==> src/rtl/pwm_pkg.sv <==
// Shared constants and helpers for the PWM timer family.
package pwm_pkg;
  localparam logic MODE_EDGE   = 1'b0;
  localparam logic MODE_CENTER = 1'b1;

  // Reset defaults; sliced down to the block's WIDTH / PRESCALE_W.
  localparam logic [31:0] PER_RST  = 32'hFFFF_FFFF;
  localparam logic [31:0] DUTY_RST = 32'h0;
  localparam logic [31:0] PSC_RST  = 32'h0;

  typedef enum logic {DIR_DOWN = 1'b0, DIR_UP = 1'b1} dir_e;

  function automatic int unsigned ch_lsb(input int unsigned ch, input int unsigned w);
    return ch * w;
  endfunction
endpackage

==> src/rtl/pwm_prescaler.sv <==
// Reload counter: tick_o every reload_i+1 clocks; clr_i holds it at 0.
module pwm_prescaler #(
  parameter int W = 8
) (
  input  logic         clk,
  input  logic         rst_n,
  input  logic         clr_i,
  input  logic [W-1:0] reload_i,
  output logic         tick_o,
  output logic [W-1:0] cnt_o
);
  logic [W-1:0] cnt_q, cnt_d;

  assign tick_o = !clr_i && (cnt_q == reload_i);
  assign cnt_o  = cnt_q;

  always_comb begin
    cnt_d = cnt_q + 1'b1;
    if (clr_i || tick_o) cnt_d = '0;
  end

  always_ff @(posedge clk or negedge rst_n) begin
    if (!rst_n) cnt_q <= '0;
    else        cnt_q <= cnt_d;
  end
endmodule

==> src/rtl/pwm_multi_channel.sv <==
// Multi-channel PWM on a shared prescaler/period counter, edge or center
// aligned, with all settings double-buffered to the period boundary.
module pwm_multi_channel
  import pwm_pkg::*;
#(
  parameter int WIDTH      = 8,
  parameter int CHANNELS   = 4,
  parameter int PRESCALE_W = 8
) (
  input  logic                      clk,
  input  logic                      rst_n,
  input  logic                      enable,
  input  logic                      update_req,
  input  logic                      mode,
  input  logic [PRESCALE_W-1:0]     prescale,
  input  logic [WIDTH-1:0]          period,
  input  logic [CHANNELS*WIDTH-1:0] duty,
  input  logic [CHANNELS-1:0]       polarity,
  output logic [CHANNELS-1:0]       pwm_out,
  output logic                      cycle_start,
  output logic                      update_pending
);
  typedef struct packed {
    logic                             mode;
    logic [PRESCALE_W-1:0]            psc;
    logic [WIDTH-1:0]                 per;
    logic [CHANNELS-1:0][WIDTH-1:0]   duty;
    logic [CHANNELS-1:0]              pol;
  } cfg_t;

  localparam cfg_t CFG_RST = '{
    mode: MODE_EDGE,
    psc:  PSC_RST[PRESCALE_W-1:0],
    per:  PER_RST[WIDTH-1:0],
    duty: {CHANNELS{DUTY_RST[WIDTH-1:0]}},
    pol:  '0
  };

  cfg_t                           cfg_in, act_q, act_d, shd_q, shd_d;
  logic                           pend_q, pend_d;
  logic [CHANNELS-1:0][WIDTH-1:0] duty_in;
  logic [WIDTH-1:0]               cnt_q, cnt_d;
  dir_e                           dir_q, dir_d;
  logic                           bnd;
  logic                           tick;
  logic [PRESCALE_W-1:0]          psc_cnt;
  logic [CHANNELS-1:0]            raw, pwm_d, pwm_q;
  logic                           cs_d, cs_q, ctr_idle;

  for (genvar gi = 0; gi < CHANNELS; gi++) begin : g_din
    assign duty_in[gi] = duty[ch_lsb(gi, WIDTH) +: WIDTH];
  end

  assign cfg_in = {mode, prescale, period, duty_in, polarity};

  pwm_prescaler #(.W(PRESCALE_W)) u_psc (
    .clk     (clk),
    .rst_n   (rst_n),
    .clr_i   (!enable),
    .reload_i(act_q.psc),
    .tick_o  (tick),
    .cnt_o   (psc_cnt)
  );

  // Period counter; bnd marks the tick that closes a period.
  always_comb begin
    cnt_d = cnt_q;
    dir_d = dir_q;
    bnd   = 1'b0;
    if (!enable) begin
      cnt_d = '0;
      dir_d = DIR_UP;
    end else if (tick) begin
      if (act_q.mode == MODE_EDGE) begin
        dir_d = DIR_UP;
        if (cnt_q == act_q.per) begin
          cnt_d = '0;
          bnd   = 1'b1;
        end else begin
          cnt_d = cnt_q + 1'b1;
        end
      end else if (act_q.per == '0) begin
        cnt_d = '0;
        dir_d = DIR_UP;
        bnd   = 1'b1;
      end else if (dir_q == DIR_UP) begin
        if (cnt_q == act_q.per - 1'b1) dir_d = DIR_DOWN;
        else                            cnt_d = cnt_q + 1'b1;
      end else begin
        if (cnt_q == '0) begin
          dir_d = DIR_UP;
          bnd   = 1'b1;
        end else begin
          cnt_d = cnt_q - 1'b1;
        end
      end
    end
  end

  // Boundary load wins; a request landing on the boundary bypasses the shadow.
  always_comb begin
    shd_d  = shd_q;
    act_d  = act_q;
    pend_d = pend_q;
    if (update_req) begin
      shd_d  = cfg_in;
      pend_d = 1'b1;
    end
    if (bnd && update_req) begin
      act_d  = cfg_in;
      pend_d = 1'b0;
    end else if ((bnd || !enable) && pend_q) begin
      act_d  = shd_q;
      pend_d = update_req;
    end
  end

  assign ctr_idle = (act_q.mode == MODE_CENTER) && (act_q.per == '0);

  for (genvar gi = 0; gi < CHANNELS; gi++) begin : g_ch
    assign raw[gi] = !ctr_idle && (cnt_q < act_q.duty[gi]);
  end

  assign pwm_d = enable ? (raw ^ act_q.pol) : act_q.pol;
  assign cs_d  = enable && (cnt_q == '0) && (psc_cnt == '0) && (dir_q == DIR_UP);

  always_ff @(posedge clk or negedge rst_n) begin
    if (!rst_n) begin
      act_q  <= CFG_RST;
      shd_q  <= CFG_RST;
      pend_q <= 1'b0;
      cnt_q  <= '0;
      dir_q  <= DIR_UP;
      pwm_q  <= '0;
      cs_q   <= 1'b0;
    end else begin
      act_q  <= act_d;
      shd_q  <= shd_d;
      pend_q <= pend_d;
      cnt_q  <= cnt_d;
      dir_q  <= dir_d;
      pwm_q  <= pwm_d;
      cs_q   <= cs_d;
    end
  end

  assign pwm_out        = pwm_q;
  assign cycle_start    = cs_q;
  assign update_pending = pend_q;
endmodule
==> config.mk <==
export PLATFORM = ihp-sg13g2
export DESIGN_NAME = pwm_multi_channel
export DESIGN_NICKNAME = d
export VERILOG_FILES = /design/src/rtl/pwm_pkg.sv /design/src/rtl/pwm_prescaler.sv /design/src/rtl/pwm_multi_channel.sv
export SDC_FILE = /design/constraint.sdc
export NUM_CORES = 1
export LEC_CHECK = 0
export BUFFER_PORTS_ARGS = -buffer_cell sg13g2_buf_2
export CAP_MARGIN = 40
export CORE_MARGIN = 18
export CORE_UTILIZATION = 48
export DETAILED_ROUTE_END_ITERATION = 16
export HOLD_SLACK_MARGIN = 0.06
export PLACE_DENSITY_LB_ADDON = 0.3
export SYNTH_ARGS = -nofsm -noshare
export SYNTH_HDL_FRONTEND = slang
export SYNTH_SLANG_ARGS = --single-unit
export TNS_END_PERCENT = 100
==> constraint.sdc <==
create_clock -name clk -period 1.8 [get_ports clk]
set_input_delay 0.18 -clock clk [delete_from_list [all_inputs] [get_ports clk]]
set_output_delay 0.18 -clock clk [all_outputs]
set_load 0.01 [all_outputs]
Word level (Yosys, flattened, before mapping)
Index checks and enable logic that the tools add are counted.
- register bits after elaboration: 129
- output and inout port bits: 6
- logic and storage cells: 86
- reduce and logical (&&, ||, !) cells: 21
- multiplexer cells: 28
- $lt $le $gt $ge: 4
- add/subtract/negate cells: 4
- bitwise gates (word level): 1
- equal/unequal tests: 6
- operators by type and width (kind ; count):
    2-to-1 mux 53 bit ; 2
    2-to-1 mux 8 bit ; 9
    less-than comparator 8 bit ; 4
    == test 8 bit ; 3
    logical NOT 8 bit ; 3
    adder 8 x 1 -> 8 bit, second input constant ; 2
    2-to-1 mux 1 bit ; 16
    subtractor 8 x 1 -> 8 bit, second input constant ; 2
    logical AND 1 bit ; 11
    != test 5 bit, second input constant ; 2
    2-to-1 mux 4 bit ; 1
    XOR 4 bit ; 1
    AND reduction 3 bit ; 1
    nonzero test 3 bit ; 1
    logical NOT 1 bit ; 2
    logical OR 1 bit ; 2
    != test 2 x 1 -> 1 bit, second input constant ; 1
    nonzero test 2 bit ; 1

Longest topological paths before layout
Gate-level depths: netlist of run 1.
- word-level depth: 11
- mapped depth: 10
- gate-level depth less buffers: 7

Hierarchy
From an unflattened synthesis of run 1, not the netlist that was laid out.
- cell total of the unflattened synthesis: 785
- area, all modules: 12511.9 um^2
- by module, submodules not included (module ; times used ; area each (um^2) ; seq. area each (um^2) ; cells an instance):
    pwm_multi_channel ; 1 ; 11729.9 ; 5927.6 ; 742
    pwm_prescaler ; 1 ; 782.0 ; 391.9 ; 43

Worst setup path before layout of run 1
OpenSTA, ideal clock, no wires.
- kind: register to register
- from: register cnt_q[0]
- to: register act_q[52] (netlist name)
- cell stages (with the launch flop): 11
- data arrival time: 1455 ps
- period minus slack after synthesis: 1576 ps
- buffers on the path: 3
- setup slack: 224 ps
- data required time: 1678 ps
- path through: dfrbpq_1 buf_8 or4_1 nor4_2 nand2_1 a221oi_1 o21ai_1 buf_8 buf_16 mux2_1 mux2_1
- word-level cells in the longest chain between the ends: 10
- elaborated cells on any way between the ends: 14
- those cells by class: eq/ne (1); mux (8); reduce/logical (5)
- ends and longest elaborated chain (what ; RTL line ; source):
    start: declaration ; pwm_multi_channel.sv:42 ; logic [WIDTH-1:0] cnt_q, cnt_d;
    start signal: assignment ; pwm_multi_channel.sv:140 ; cnt_q <= cnt_d;
    logical NOT 8 bit ; pwm_multi_channel.sv:90 ; if (cnt_q == '0) begin
    2-to-1 mux 1 bit ; pwm_multi_channel.sv:90 ;
    2-to-1 mux 1 bit ; pwm_multi_channel.sv:86 ; end else if (dir_q == DIR_UP) begin
    2-to-1 mux 1 bit ; pwm_multi_channel.sv:82 ; end else if (act_q.per == '0) begin
    2-to-1 mux 1 bit * ; pwm_multi_channel.sv:74 ; if (act_q.mode == MODE_EDGE) begin
    2-to-1 mux 1 bit * ; pwm_multi_channel.sv:73 ; end else if (tick) begin
    2-to-1 mux 1 bit * ; pwm_multi_channel.sv:70 ; if (!enable) begin
    logical OR 1 bit ; pwm_multi_channel.sv:112 ; end else if ((bnd || !enable) && pend_q) begin
    logical AND 1 bit ; pwm_multi_channel.sv:112 ;
    nonzero test 2 bit (no source line) ; - ;
    end signal: assignment ; pwm_multi_channel.sv:137 ; act_q <= act_d;
    end: declaration ; pwm_multi_channel.sv:39 ; cfg_t cfg_in, act_q, act_d, shd_q, shd_d;
Every way passes the cells marked *; elsewhere a longest branch is shown, timed or not.
A chain may end at the register's enable or synchronous reset.

Final worst setup path of run 1
- from: register cnt_q[3]
- to: register act_q[40] (netlist name)
The elaborated chain is that of the path after synthesis.

==> results of run 1 <==
worst paths after layout:
kind | start | end | slack (ns) | cells past startpoint
max | cnt_q[3] | act_q[40] | 0.10 | 10
min | update_req | shd_q[48] | 0.13 | 2
max reg2reg | cnt_q[3] | act_q[40] | 0.10 | 10
min reg2reg | act_q[1] | pwm_out[1] | 0.27 | 1
max in group asynchronous | rst_n | shd_q[36] | 1.17 | 4
min in group asynchronous | rst_n | act_q[12] | 0.20 | 2
stage by stage:
| stage | area, um2 | utilization (%) | setup TNS, ns | setup WS (ns) |
|---|---|---|---|---|
| 4_1_cts | 15590 | 61.08 | 0 | 0.02903 |
| 5_1_grt | 15850 | 62.10 | -0.07143 | -0.01313 |
| 6_report | 15850 | 62.10 | 0 | 0.1024 |
| 3_5_place_dp | 13190 | 51.66 | 0 | 0.02443 |
| 3_3_place_gp | 13190 | 51.66 | 0 | 0.1087 |
| 2_1_floorplan | 12520 | - | 0 | 0.2235 |
kinds of logic after synthesis:
logic type / synth area share, %
mux: 22.50
simple gates: 10.30
flops: 50.47
compound gates: 6.678
xor+xnor: 3.362
buf+inv: 6.680
routing by layer:
layer	track usage (%)	share of wire (%)	vias up
Metal1	-	-	2720
Metal2	20.95	55	2395
Metal3	11.85	41	131
Metal4	0.4558	3.3	0
Metal5	0	0	-
worst max-delay path, cell delays in order, from the launching register on:
cell	delay [ns]
dfrbpq_1	0.19
or4_1	0.24
nor4_2	0.13
nand2_2	0.09
a221oi_1	0.25
o21ai_1	0.12
buf_4	0.10
buf_8	0.09
buf_4	0.10
mux2_2	0.15
mux2_1	0.12
where the power goes:
part / internal [W] / total (W) / switching [W]
sequential: 0.00435 / 0.00455 / 0.000202
combinational: 0.000678 / 0.00118 / 0.000503
clock: 0.00263 / 0.00367 / 0.00104
total: 0.00765 / 0.00940 / 0.00174
final cells by class:
type / instances / area (um2) / area share [%]
clock inverters: 1 / 5.443 / 0.03433
flip-flops and latches: 129 / 6332 / 39.94
repair buffers: 216 / 2419 / 15.26
clock buffers: 49 / 1504 / 9.487
inverters: 32 / 174.2 / 1.099
multi-input cells: 409 / 5420 / 34.18
flip-flops by register name, indices dropped and copies added (netlist names):
| signal | cells |
|---|---|
| pwm_out | 4 |
| act_q | 53 |
| update_pending | 1 |
| dir_q | 1 |
| cycle_start | 1 |
| cnt_q | 8 |
| u_psc.cnt_o | 8 |
| shd_q | 53 |
cell usage in the layout, fill, tap and decap left out, types with 13 or more instances in the layout:
| master | Yosys | final |
|---|---|---|
| mux2_1 | 152 | 152 |
| dfrbpq_1 | 129 | 122 |
| buf_1 | 18 | 79 |
| buf_2 | 3 | 65 |
| dlygate4sd3_1 | 0 | 54 |
| nor2_1 | 46 | 46 |
| buf_8 | 5 | 42 |
| inv_1 | 32 | 33 |
| a21oi_1 | 25 | 24 |
| nand2_1 | 24 | 23 |
| o21ai_1 | 20 | 20 |
| buf_16 | 5 | 17 |
| xor2_1 | 16 | 16 |
| nand3_1 | 15 | 15 |
| xnor2_1 | 13 | 13 |
| a221oi_1 | 13 | 13 |
repair_timing:
item,CTS,global route
pin swaps,1,13
gates resized for setup,0,23
endpoints found under the hold margin,107,0
endpoints found under the setup margin,21,60
setup buffers,2,14
cloned,0,0
hold buffers,54,0
==> key figures, run 1 <==
Status
  • Status: finished, violations left
  • Failing checks: max-fanout violations

Drt
  • Routed wl Metal3: 9.505 mm
  • Drt drc: 0
  • Initial DRC Count: 284
  • Routed vias: 5246
  • WL per Instance: 27.41 um
  • Drt pass-1 iters: 4
  • Metal4 wire len: 760 um
  • ANT nets after route: 0
  • Total wire length: 22.91 mm
  • Metal2 WL: 12.65 mm
  • Routed vias/inst: 6.275

Clock network
  • Clk pin slew, worst setup/hold paths: 0.02 ns
  • Worst skew pair latency: 0.37 ns
  • # clock sinks: 129
  • CTS tree: done
  • Total CTS buffers: 49
  • Max clock buf depth: 3
  • Htree depth: 5
  • CTS root buffer: buf_8

Place
  • Port bufs: 62
  • Placed Instances: 716
  • DP Wirelength: 16.88 mm
  • Routability cong.: 0.4874

Floorplan
  • Core Area: 25530 um2
  • Chip width: 197.5 um
  • Num ports: 63
  • Starting Density: 49.05%
  • Cell row count: 42
  • # Taps: 0
  • DIE AREA: 39010 um2
  • Die Ht: 197.5 um

STA
  • Worst-Margin Slew: 0.2776 ns
  • Tmin final: 1.698 ns
  • Unrepaired setup endpoints after global routing: true
  • Worst rel slew slack: 88.93%
  • Clock Skews: 0.01416 ns
  • Worst hold slack: 0.1275 ns
  • Max-fanout violation count: 1
  • Final number of hold-violating endpoints: 0
  • Final setup vio count: 0
  • Slew Viols, Final: 0
  • Fmax achieved: 589.1 MHz
  • Final period util: 94.31%

Layout
  • ANT cells: 0
  • Area Overhead vs Synth: 26.62%
  • Share of layout cells above drive strength 1: 18.06%
  • Nets: 894
  • Post-Layout Cell Count: 836
  • Filler cell count: 1200

Synth
  • Mapped Cells: 612
  • Yosys warning total: 1
  • Synth unique cells: 33
  • Sequential share of the synthesized area: 50.47%
  • Mapped Area: 12520 um2
  • Syn_area_per_cell: 20.46 um2
  • Synth area leader: dfrbpq_1
  • Main synth FF type: dfrbpq_1
  • Synth Net Count: 669
  • #FFs+latches synth: 129
  • Synth area leaders: dfrbpq_1 50%, mux2_1 22%, nor2_1 2.7%
  • Post-synth top area share: 50.47%
  • Most common cell in the netlist: mux2_1
  • Top cells by count, synth: 152 x mux2_1, 129 x dfrbpq_1, 46 x nor2_1

Global route
  • Largest net degree at the start of global routing: 17
  • Gr ovfl total: 0
  • Total Routing Usage GR: 8.038%
  • First-pass GRT wire length: 36.53 mm
  • Initial antenna violation count: 0
  • Number of global-route vias before repair: 5593

Power
  • Leakage: 750.3 nW
  • Worst IR Drop VDD: 0.02603 V
  • Total Power: 0.009397 W
  • Pwr Density: 592.7 nW/um2

Worst setup path
  • Critical Path RT: 2.06 ns
  • Critical setup path kind: flip-flop to flip-flop
  • Crit path arrival time: 1.95 ns
  • CP Capture Type: flip-flop
  • CP startpoint kind: flip-flop
  • Worst-path fanout max: 7

Hold path
  • Worst Hold Class: input pin to flip-flop

Flow run
  • Max Cap Viol: 0
Note: power is estimated with default switching activity, not from simulation.
==> run 2, diff against run 1 <==
==> constraint.sdc (replaced) <==
create_clock -name clk -period 1.4 [get_ports clk]
set_input_delay 0.14 -clock clk [delete_from_list [all_inputs] [get_ports clk]]
set_output_delay 0.14 -clock clk [all_outputs]
set_load 0.01 [all_outputs]
==> run 2 against run 1 <==
The run ends with max-fanout violations, negative setup slack unresolved. Non-clock buffer count increased by 77. Sequential share of layout area is 2.9 points lower. Critical path depth increased by 1. Sequential power increased by 28%. Die area stayed put. Maximum frequency is 0.26% lower. Cell count up 9.2%. Hold slack gained 0.025 ns. Via count is 5.7% higher. Setup slack got worse by 0.40 ns. Largest cell class unchanged.
==> key figures, run 2 (synthesized netlist as in run 1, its figures left out) <==
Layout
  • Area Overhead vs Synth: 36.42%
  • Commonest cells after routing, fill and taps aside: 152 x mux2_1, 123 x dfrbpq_1, 122 x buf_1
  • Top flop regs: act_q: 53 flops, shd_q: 53 flops
  • Commonest non-fill, non-tap cell in the layout: mux2_1
  • Share of layout cells above drive strength 1: 21.14% (+3.1 points)
  • ANT cells: 0 (unchanged)
  • Nets: 971 (+8.6%)

Worst setup path
  • Worst-path fanout max: 8 (+1)
  • Max stage delay on crit path: 0.23 ns (-0.02 ns)
  • FF-to-FF path depth: 11 (+1)
  • CP Cell Sequence: or4_1, nor4_2, buf_1, nand2_2, a221oi_1, o21ai_1, buf_4, buf_16, buf_16, mux2_1, mux2_1
  • CP Capture Type: flip-flop
  • Critical path's slowest cell: or4_1
  • CP delay by family, top: simple AND/OR/NAND/NOR gates
  • Worst Path Buf+Inv: 4 (+1)
  • Critical setup path kind: flip-flop to flip-flop
  • RR Startpoint: cnt_q[2]
  • CP startpoint kind: flip-flop
  • Crit path arrival time: 1.95 ns (about the same)
  • Worst R2R End: act_q[27]
  • Critical Path RT: 1.65 ns (-0.41 ns)
  • Reg2Reg Setup Slack: -0.30 ns (-0.40 ns)

Flow run
  • Max Cap Viol: 0 (unchanged)

Drt
  • Routed vias: 5546 (+5.7%)
  • WL per Instance: 26.57 um (-3.0%)
  • Drt pass-1 iters: 5 (+1)
  • Drt drc: 0 (unchanged)
  • Initial DRC Count: 277 (-2.5%)
  • Routed vias/inst: 6.074 (-3.2%)
  • Total wire length: 24.26 mm (+5.9%)
  • ANT nets after route: 0 (unchanged)

Place
  • DP Wirelength: 17.60 mm (+4.3%)
  • Worst Setup Slack post-DPL: -0.3750 ns (-0.3994 ns)
  • Routability cong.: 0.4874 (unchanged)
  • Port bufs: 62 (unchanged)

STA
  • Final Worst Setup Slack: -0.3020 ns (-0.4044 ns)
  • Tmin final: 1.702 ns (+0.004406 ns)
  • Unrepaired setup endpoints after global routing: true
  • Clock Skews: 0.01327 ns (-0.0008955 ns)
  • Worst-Margin Slew: 0.2369 ns (-0.04069 ns)
  • Worst rel slew slack: 90.55% (+1.6 points)
  • Slew Viols, Final: 0 (unchanged)
  • Final setup vio count: 61 (+61)
  • Worst hold slack: 0.1526 ns (+0.02513 ns)
  • Fmax achieved: 587.6 MHz (-0.26%)
  • Max-fanout violation count: 1 (unchanged)
  • Final period util: 121.6% (+27 points)
  • Final number of hold-violating endpoints: 0 (unchanged)
  • Setup TNS: -15.81 ns (-15.81 ns)

Status
  • Failing checks: max-fanout violations, negative setup slack
  • Status: finished, violations left

Floorplan
  • Starting Density: 49.05% (unchanged)
  • Cell row count: 42 (unchanged)
  • Die Ht: 197.5 um (unchanged)
  • Num ports: 63 (unchanged)
  • # Taps: 0 (unchanged)
  • Core Area: 25530 um2 (unchanged)
  • Chip width: 197.5 um (unchanged)
  • DIE AREA: 39010 um2 (unchanged)

Clock network
  • Clk pin slew, worst setup/hold paths: 0.02 ns (about the same)
  • Htree depth: 5 (unchanged)
  • Total CTS buffers: 49 (unchanged)
  • Max clock buf depth: 3 (unchanged)
  • Worst skew pair latency: 0.38 ns (about the same)
  • CTS root buffer: buf_8
  • CTS tree: done
  • # clock sinks: 129 (unchanged)

Global route
  • Initial antenna violation count: 0 (unchanged)
  • Total Routing Usage GR: 8.479% (+0.44 points)
  • Gr ovfl total: 0 (unchanged)
  • Number of global-route vias before repair: 5856 (+4.7%)
  • First-pass GRT wire length: 38.63 mm (+5.7%)
  • Largest net degree at the start of global routing: 17 (unchanged)

Power
  • Total Power: 0.01236 W (+32%)
  • Leakage: 704.4 nW (-6.1%)
  • Pwr Density: 723.8 nW/um2 (+22%)
  • Worst IR Drop VDD: 0.01351 V (-48%)

Hold path
  • Worst Hold Class: input pin to asynchronous set/reset pin
-- run 2: cell types whose count changed in the layout (fill, tap and decap cells not counted), sizes merged --
cell | before | now
buf | 211 | 287
dlygate4sd3 | 54 | 55
-- run 2: worst max-delay path by stage --
stage,startpoint,endpoint,cells after the start
floorplan,cnt_q[3],act_q[52],10
global placement,cnt_q[2],act_q[47],8
detailed placement,cnt_q[2],act_q[6],9
CTS,cnt_q[0],act_q[41],10
global route,cnt_q[2],act_q[5],11
finish,cnt_q[2],act_q[27],11
-- run 2: cell type report --
| class | count | area, um2 |
|---|---|---|
| flip-flops and latches | 129 | 6330 |
| multi-input cells | 409 | 5467 |
| inverters | 32 | 176.0 |
| clock inverters | 1 | 5.443 |
| clock buffers | 49 | 1504 |
| repair buffers | 293 | 3598 |
| fillers | 1098 | 8448 |
-- run 2: metal layers --
metal | part of all wire, % | wire [um] | up-vias | track usage (%)
Metal3 | 39 | 9461 | 136 | 11.97
Metal1 | - | - | 2856 | -
Metal2 | 57 | 13830 | 2554 | 22.86
Metal4 | 4.0 | 971 | 0 | 0.3989
Metal5 | 0 | 0 | - | 0
-- run 2: power breakdown --
part | total [W] | internal, W | switching [W]
Combinational | 0.00181 | 0.00105 | 0.000759
Clock | 0.00473 | 0.00338 | 0.00135
Sequential | 0.00582 | 0.00559 | 0.000232
-- run 2: through the flow --
| stage | std cells | util (%) | cell area, um2 |
|---|---|---|---|
| floorplan | 612 | - | 12530 |
| global placement | 776 | 54.03 | 13790 |
| detailed placement | 779 | 54.12 | 13810 |
| CTS | 913 | 65.59 | 16750 |
| global route | 913 | 66.91 | 17080 |
| finish | 913 | 66.91 | 17080 |
-- run 2: repair_timing --
item                       in CTS  in global routing
resized for setup              36                 33
setup endpoints to repair      62                 67
pin swaps                      10                 11
hold endpoints to repair      107                  0
setup buffers                  39                 11
hold buffers                   55                  0
==> run 3, diff against run 2 <==
==> constraint.sdc (replaced) <==
create_clock -name clk -period 1.9 [get_ports clk]
set_input_delay 0.19 -clock clk [delete_from_list [all_inputs] [get_ports clk]]
set_output_delay 0.19 -clock clk [all_outputs]
set_load 0.01 [all_outputs]
==> run 3 against run 2 <==
Core utilization down 6.4 points. Hold slack worse by 0.063 ns. Clock skew down 0.0062 ns. Critical path type unchanged. Largest power group unchanged. Count of clock-buffer cells in the layout unchanged. Flip-flop and latch count unchanged. Register-to-register slack better by 0.43 ns. Die area unchanged. Sequential power down 26%. Cell area down 9.6%. The flow finishes with violations (max-fanout violations).
==> key figures, run 3 (synthesized netlist as in run 1, its figures left out) <==
Floorplan
  • Cell row count: 42 (unchanged)
  • # Taps: 0 (unchanged)
  • DIE AREA: 39010 um2 (unchanged)
  • Core Area: 25530 um2 (unchanged)
  • Num ports: 63 (unchanged)
  • Chip width: 197.5 um (unchanged)
  • Die Ht: 197.5 um (unchanged)
  • Starting Density: 49.05% (unchanged)

Layout
  • Top flop regs: act_q: 53 flops, shd_q: 53 flops
  • Commonest cells after routing, fill and taps aside: 152 x mux2_1, 129 x dfrbpq_1, 72 x buf_2
  • Commonest non-fill, non-tap cell in the layout: mux2_1
  • Cell area after layout: 15440 um2 (-9.6%)
  • Nets: 868 (-11%)
  • Area Overhead vs Synth: 23.34%
  • ANT cells: 0 (unchanged)
  • Filler cell count: 1248 (+14%)
  • Share of layout cells above drive strength 1: 16.42% (-4.7 points)

STA
  • Fmax achieved: 565.6 MHz (-3.7%)
  • Final period util: 93.06% (-29 points)
  • Worst-Margin Slew: 0.2956 ns (+0.05866 ns)
  • Clock Skews: 0.007089 ns (-0.006180 ns)
  • Final number of hold-violating endpoints: 0 (unchanged)
  • Tmin final: 1.768 ns (+0.06618 ns)
  • Final setup vio count: 0 (-100%)
  • Max-fanout violation count: 1 (unchanged)
  • Worst rel slew slack: 88.21% (-2.3 points)
  • Setup TNS: 0 ns (+15.81 ns)
  • Slew Viols, Final: 0 (unchanged)

Worst setup path
  • FF-to-FF path depth: 9 (-2)
  • Max stage delay on crit path: 0.25 ns (+0.02 ns)
  • Worst path most repeated cell: mux2_1
  • Worst-path fanout max: 7 (-1)
  • Worst R2R End: act_q[48]
  • CP startpoint kind: flip-flop
  • Critical Path RT: 2.15 ns (+0.50 ns)
  • CP Capture Type: flip-flop
  • Critical path's slowest cell: nor4_1
  • Reg2Reg Setup Slack: 0.13 ns (+0.43 ns)
  • Crit path arrival time: 2.02 ns (+0.07 ns)
  • Critical setup path kind: flip-flop to flip-flop
  • RR Startpoint: cnt_q[3]
  • Critical path origin: cnt_q[3]
  • Critical path destination: act_q[48]
  • CP Cell Sequence: xnor2_1, nor4_1, nand2_1, a221oi_1, o21ai_1, buf_4, buf_1, mux2_1, mux2_1

Hold path
  • Worst Hold Class: input pin to asynchronous set/reset pin

Place
  • Routability cong.: 0.4804 (-1.4%)
  • Port bufs: 62 (unchanged)
  • DP Wirelength: 16.80 mm (-4.6%)
  • Placed inst area: 13000 um2 (-5.9%)

Clock network
  • Htree depth: 5 (unchanged)
  • Clk pin slew, worst setup/hold paths: 0.02 ns (about the same)
  • CTS root buffer: buf_8
  • CTS tree: done
  • Worst skew pair latency: 0.37 ns (about the same)
  • Max clock buf depth: 3 (unchanged)
  • Total CTS buffers: 49 (unchanged)
  • # clock sinks: 129 (unchanged)

Global route
  • Largest net degree at the start of global routing: 17 (unchanged)
  • Initial antenna violation count: 0 (unchanged)
  • Total Routing Usage GR: 7.915% (-0.56 points)
  • Number of global-route vias before repair: 5461 (-6.7%)
  • Gr ovfl total: 0 (unchanged)
  • First-pass GRT wire length: 35.89 mm (-7.1%)

Drt
  • Initial DRC Count: 235 (-15%)
  • Drt drc: 0 (unchanged)
  • ANT nets after route: 0 (unchanged)
  • Routed vias: 5082 (-8.4%)
  • Routed vias/inst: 6.274 (+3.3%)
  • WL per Instance: 27.81 um (+4.7%)
  • Total wire length: 22.53 mm (-7.2%)
  • Drt pass-1 iters: 4 (-1)

Power
  • Comb pwr share: 11.9% (-2.7 points)
  • Worst IR Drop VDD: 0.008109 V (-40%)
  • Total internal power: 0.007206 W (-28%)
  • Leakage: 762.7 nW (+8.3%)
  • NetSw: 0.001634 W (-30%)
  • Switching share of total power: 18.48% (-0.46 points)
  • Clock share of power: 39.4% (+1.1 points)
  • Sequential share of power: 48.7% (+1.6 points)
  • Pwr Density: 572.4 nW/um2 (-21%)

Status
  • Status: finished, violations left
  • Failing checks: max-fanout violations

Flow run
  • Max Cap Viol: 0 (unchanged)
-- run 3: cell count changes in the layout (fill, tap and decap cells not counted), sizes merged --
cell         previous run  this run
dlygate4sd3            55        54
buf                   287       185
-- run 3: worst max-delay path: cells and delay by family, from the launching register on --
kind / cells / cell delay (ns)
xor+xnor: 1 / 0.16
buf+inv: 2 / 0.28
compound gates: 2 / 0.37
mux: 2 / 0.27
simple gates: 2 / 0.35
flops: 1 / 0.22
-- run 3: how the worst min path moves through the flow --
stage	slack (ns)	startpoint	endpoint	depth (start not counted)
floorplan	0.26	act_q[0]	pwm_out[0]	1
global placement	0.27	act_q[1]	pwm_out[1]	1
detailed placement	0.27	act_q[1]	pwm_out[1]	1
CTS	0.09	rst_n	act_q[30]	1
global route	0.08	rst_n	act_q[30]	1
finish	0.09	rst_n	act_q[30]	1
-- run 3: timing repair --
item,CTS,global route
hold buffers,54,0
gates resized for setup,0,2
setup buffers,0,4
hold endpoints to repair,107,0
endpoints found under the setup margin,0,54
-- run 3: area by class of cell --
| type | count | area (um2) | area share [%] |
|---|---|---|---|
| Clock buffer | 49 | 1504 | 9.739 |
| Clock inverter | 1 | 5.443 | 0.03524 |
| Sequential cell | 129 | 6320 | 40.92 |
| Inverter | 32 | 174.2 | 1.128 |
| Multi-Input combinational cell | 409 | 5387 | 34.88 |
| Timing Repair Buffer | 190 | 2054 | 13.30 |
-- run 3: routing by layer --
layer,vias to the layer above,global-route usage [%],routed length [um]
Metal1,2657,-,-
Metal2,2308,20.82,12600
Metal3,114,11.75,9321
Metal4,3,0.1481,598
Metal5,-,0,7
-- run 3: power groups by stage --
| stage | combinational (W) | sequential, W | clock, W |
|---|---|---|---|
| after floorplan | 0.000793 | 0.00425 | 0 |
| after global placement | 0.000924 | 0.00432 | 0 |
| after detailed placement | 0.000961 | 0.00433 | 0 |
| after CTS | 0.00104 | 0.00431 | 0.00352 |
| after global routing | 0.00115 | 0.00434 | 0.00367 |
| final | 0.00105 | 0.00431 | 0.00348 |
-- run 3: through the flow --
stage	utilization (%)	setup WS, ns	hold WS [ns]	total power, W	std cells
after floorplan	-	0.3235	0.2559	0.005042	612
final	60.50	0.1319	0.08920	0.008840	810
after global routing	60.50	-0.01767	0.08224	0.009162	810
after global placement	50.92	0.1377	0.2683	0.005248	702
after detailed placement	50.92	0.1001	0.2690	0.005294	702
after CTS	60.29	0.09217	0.08591	0.008874	806
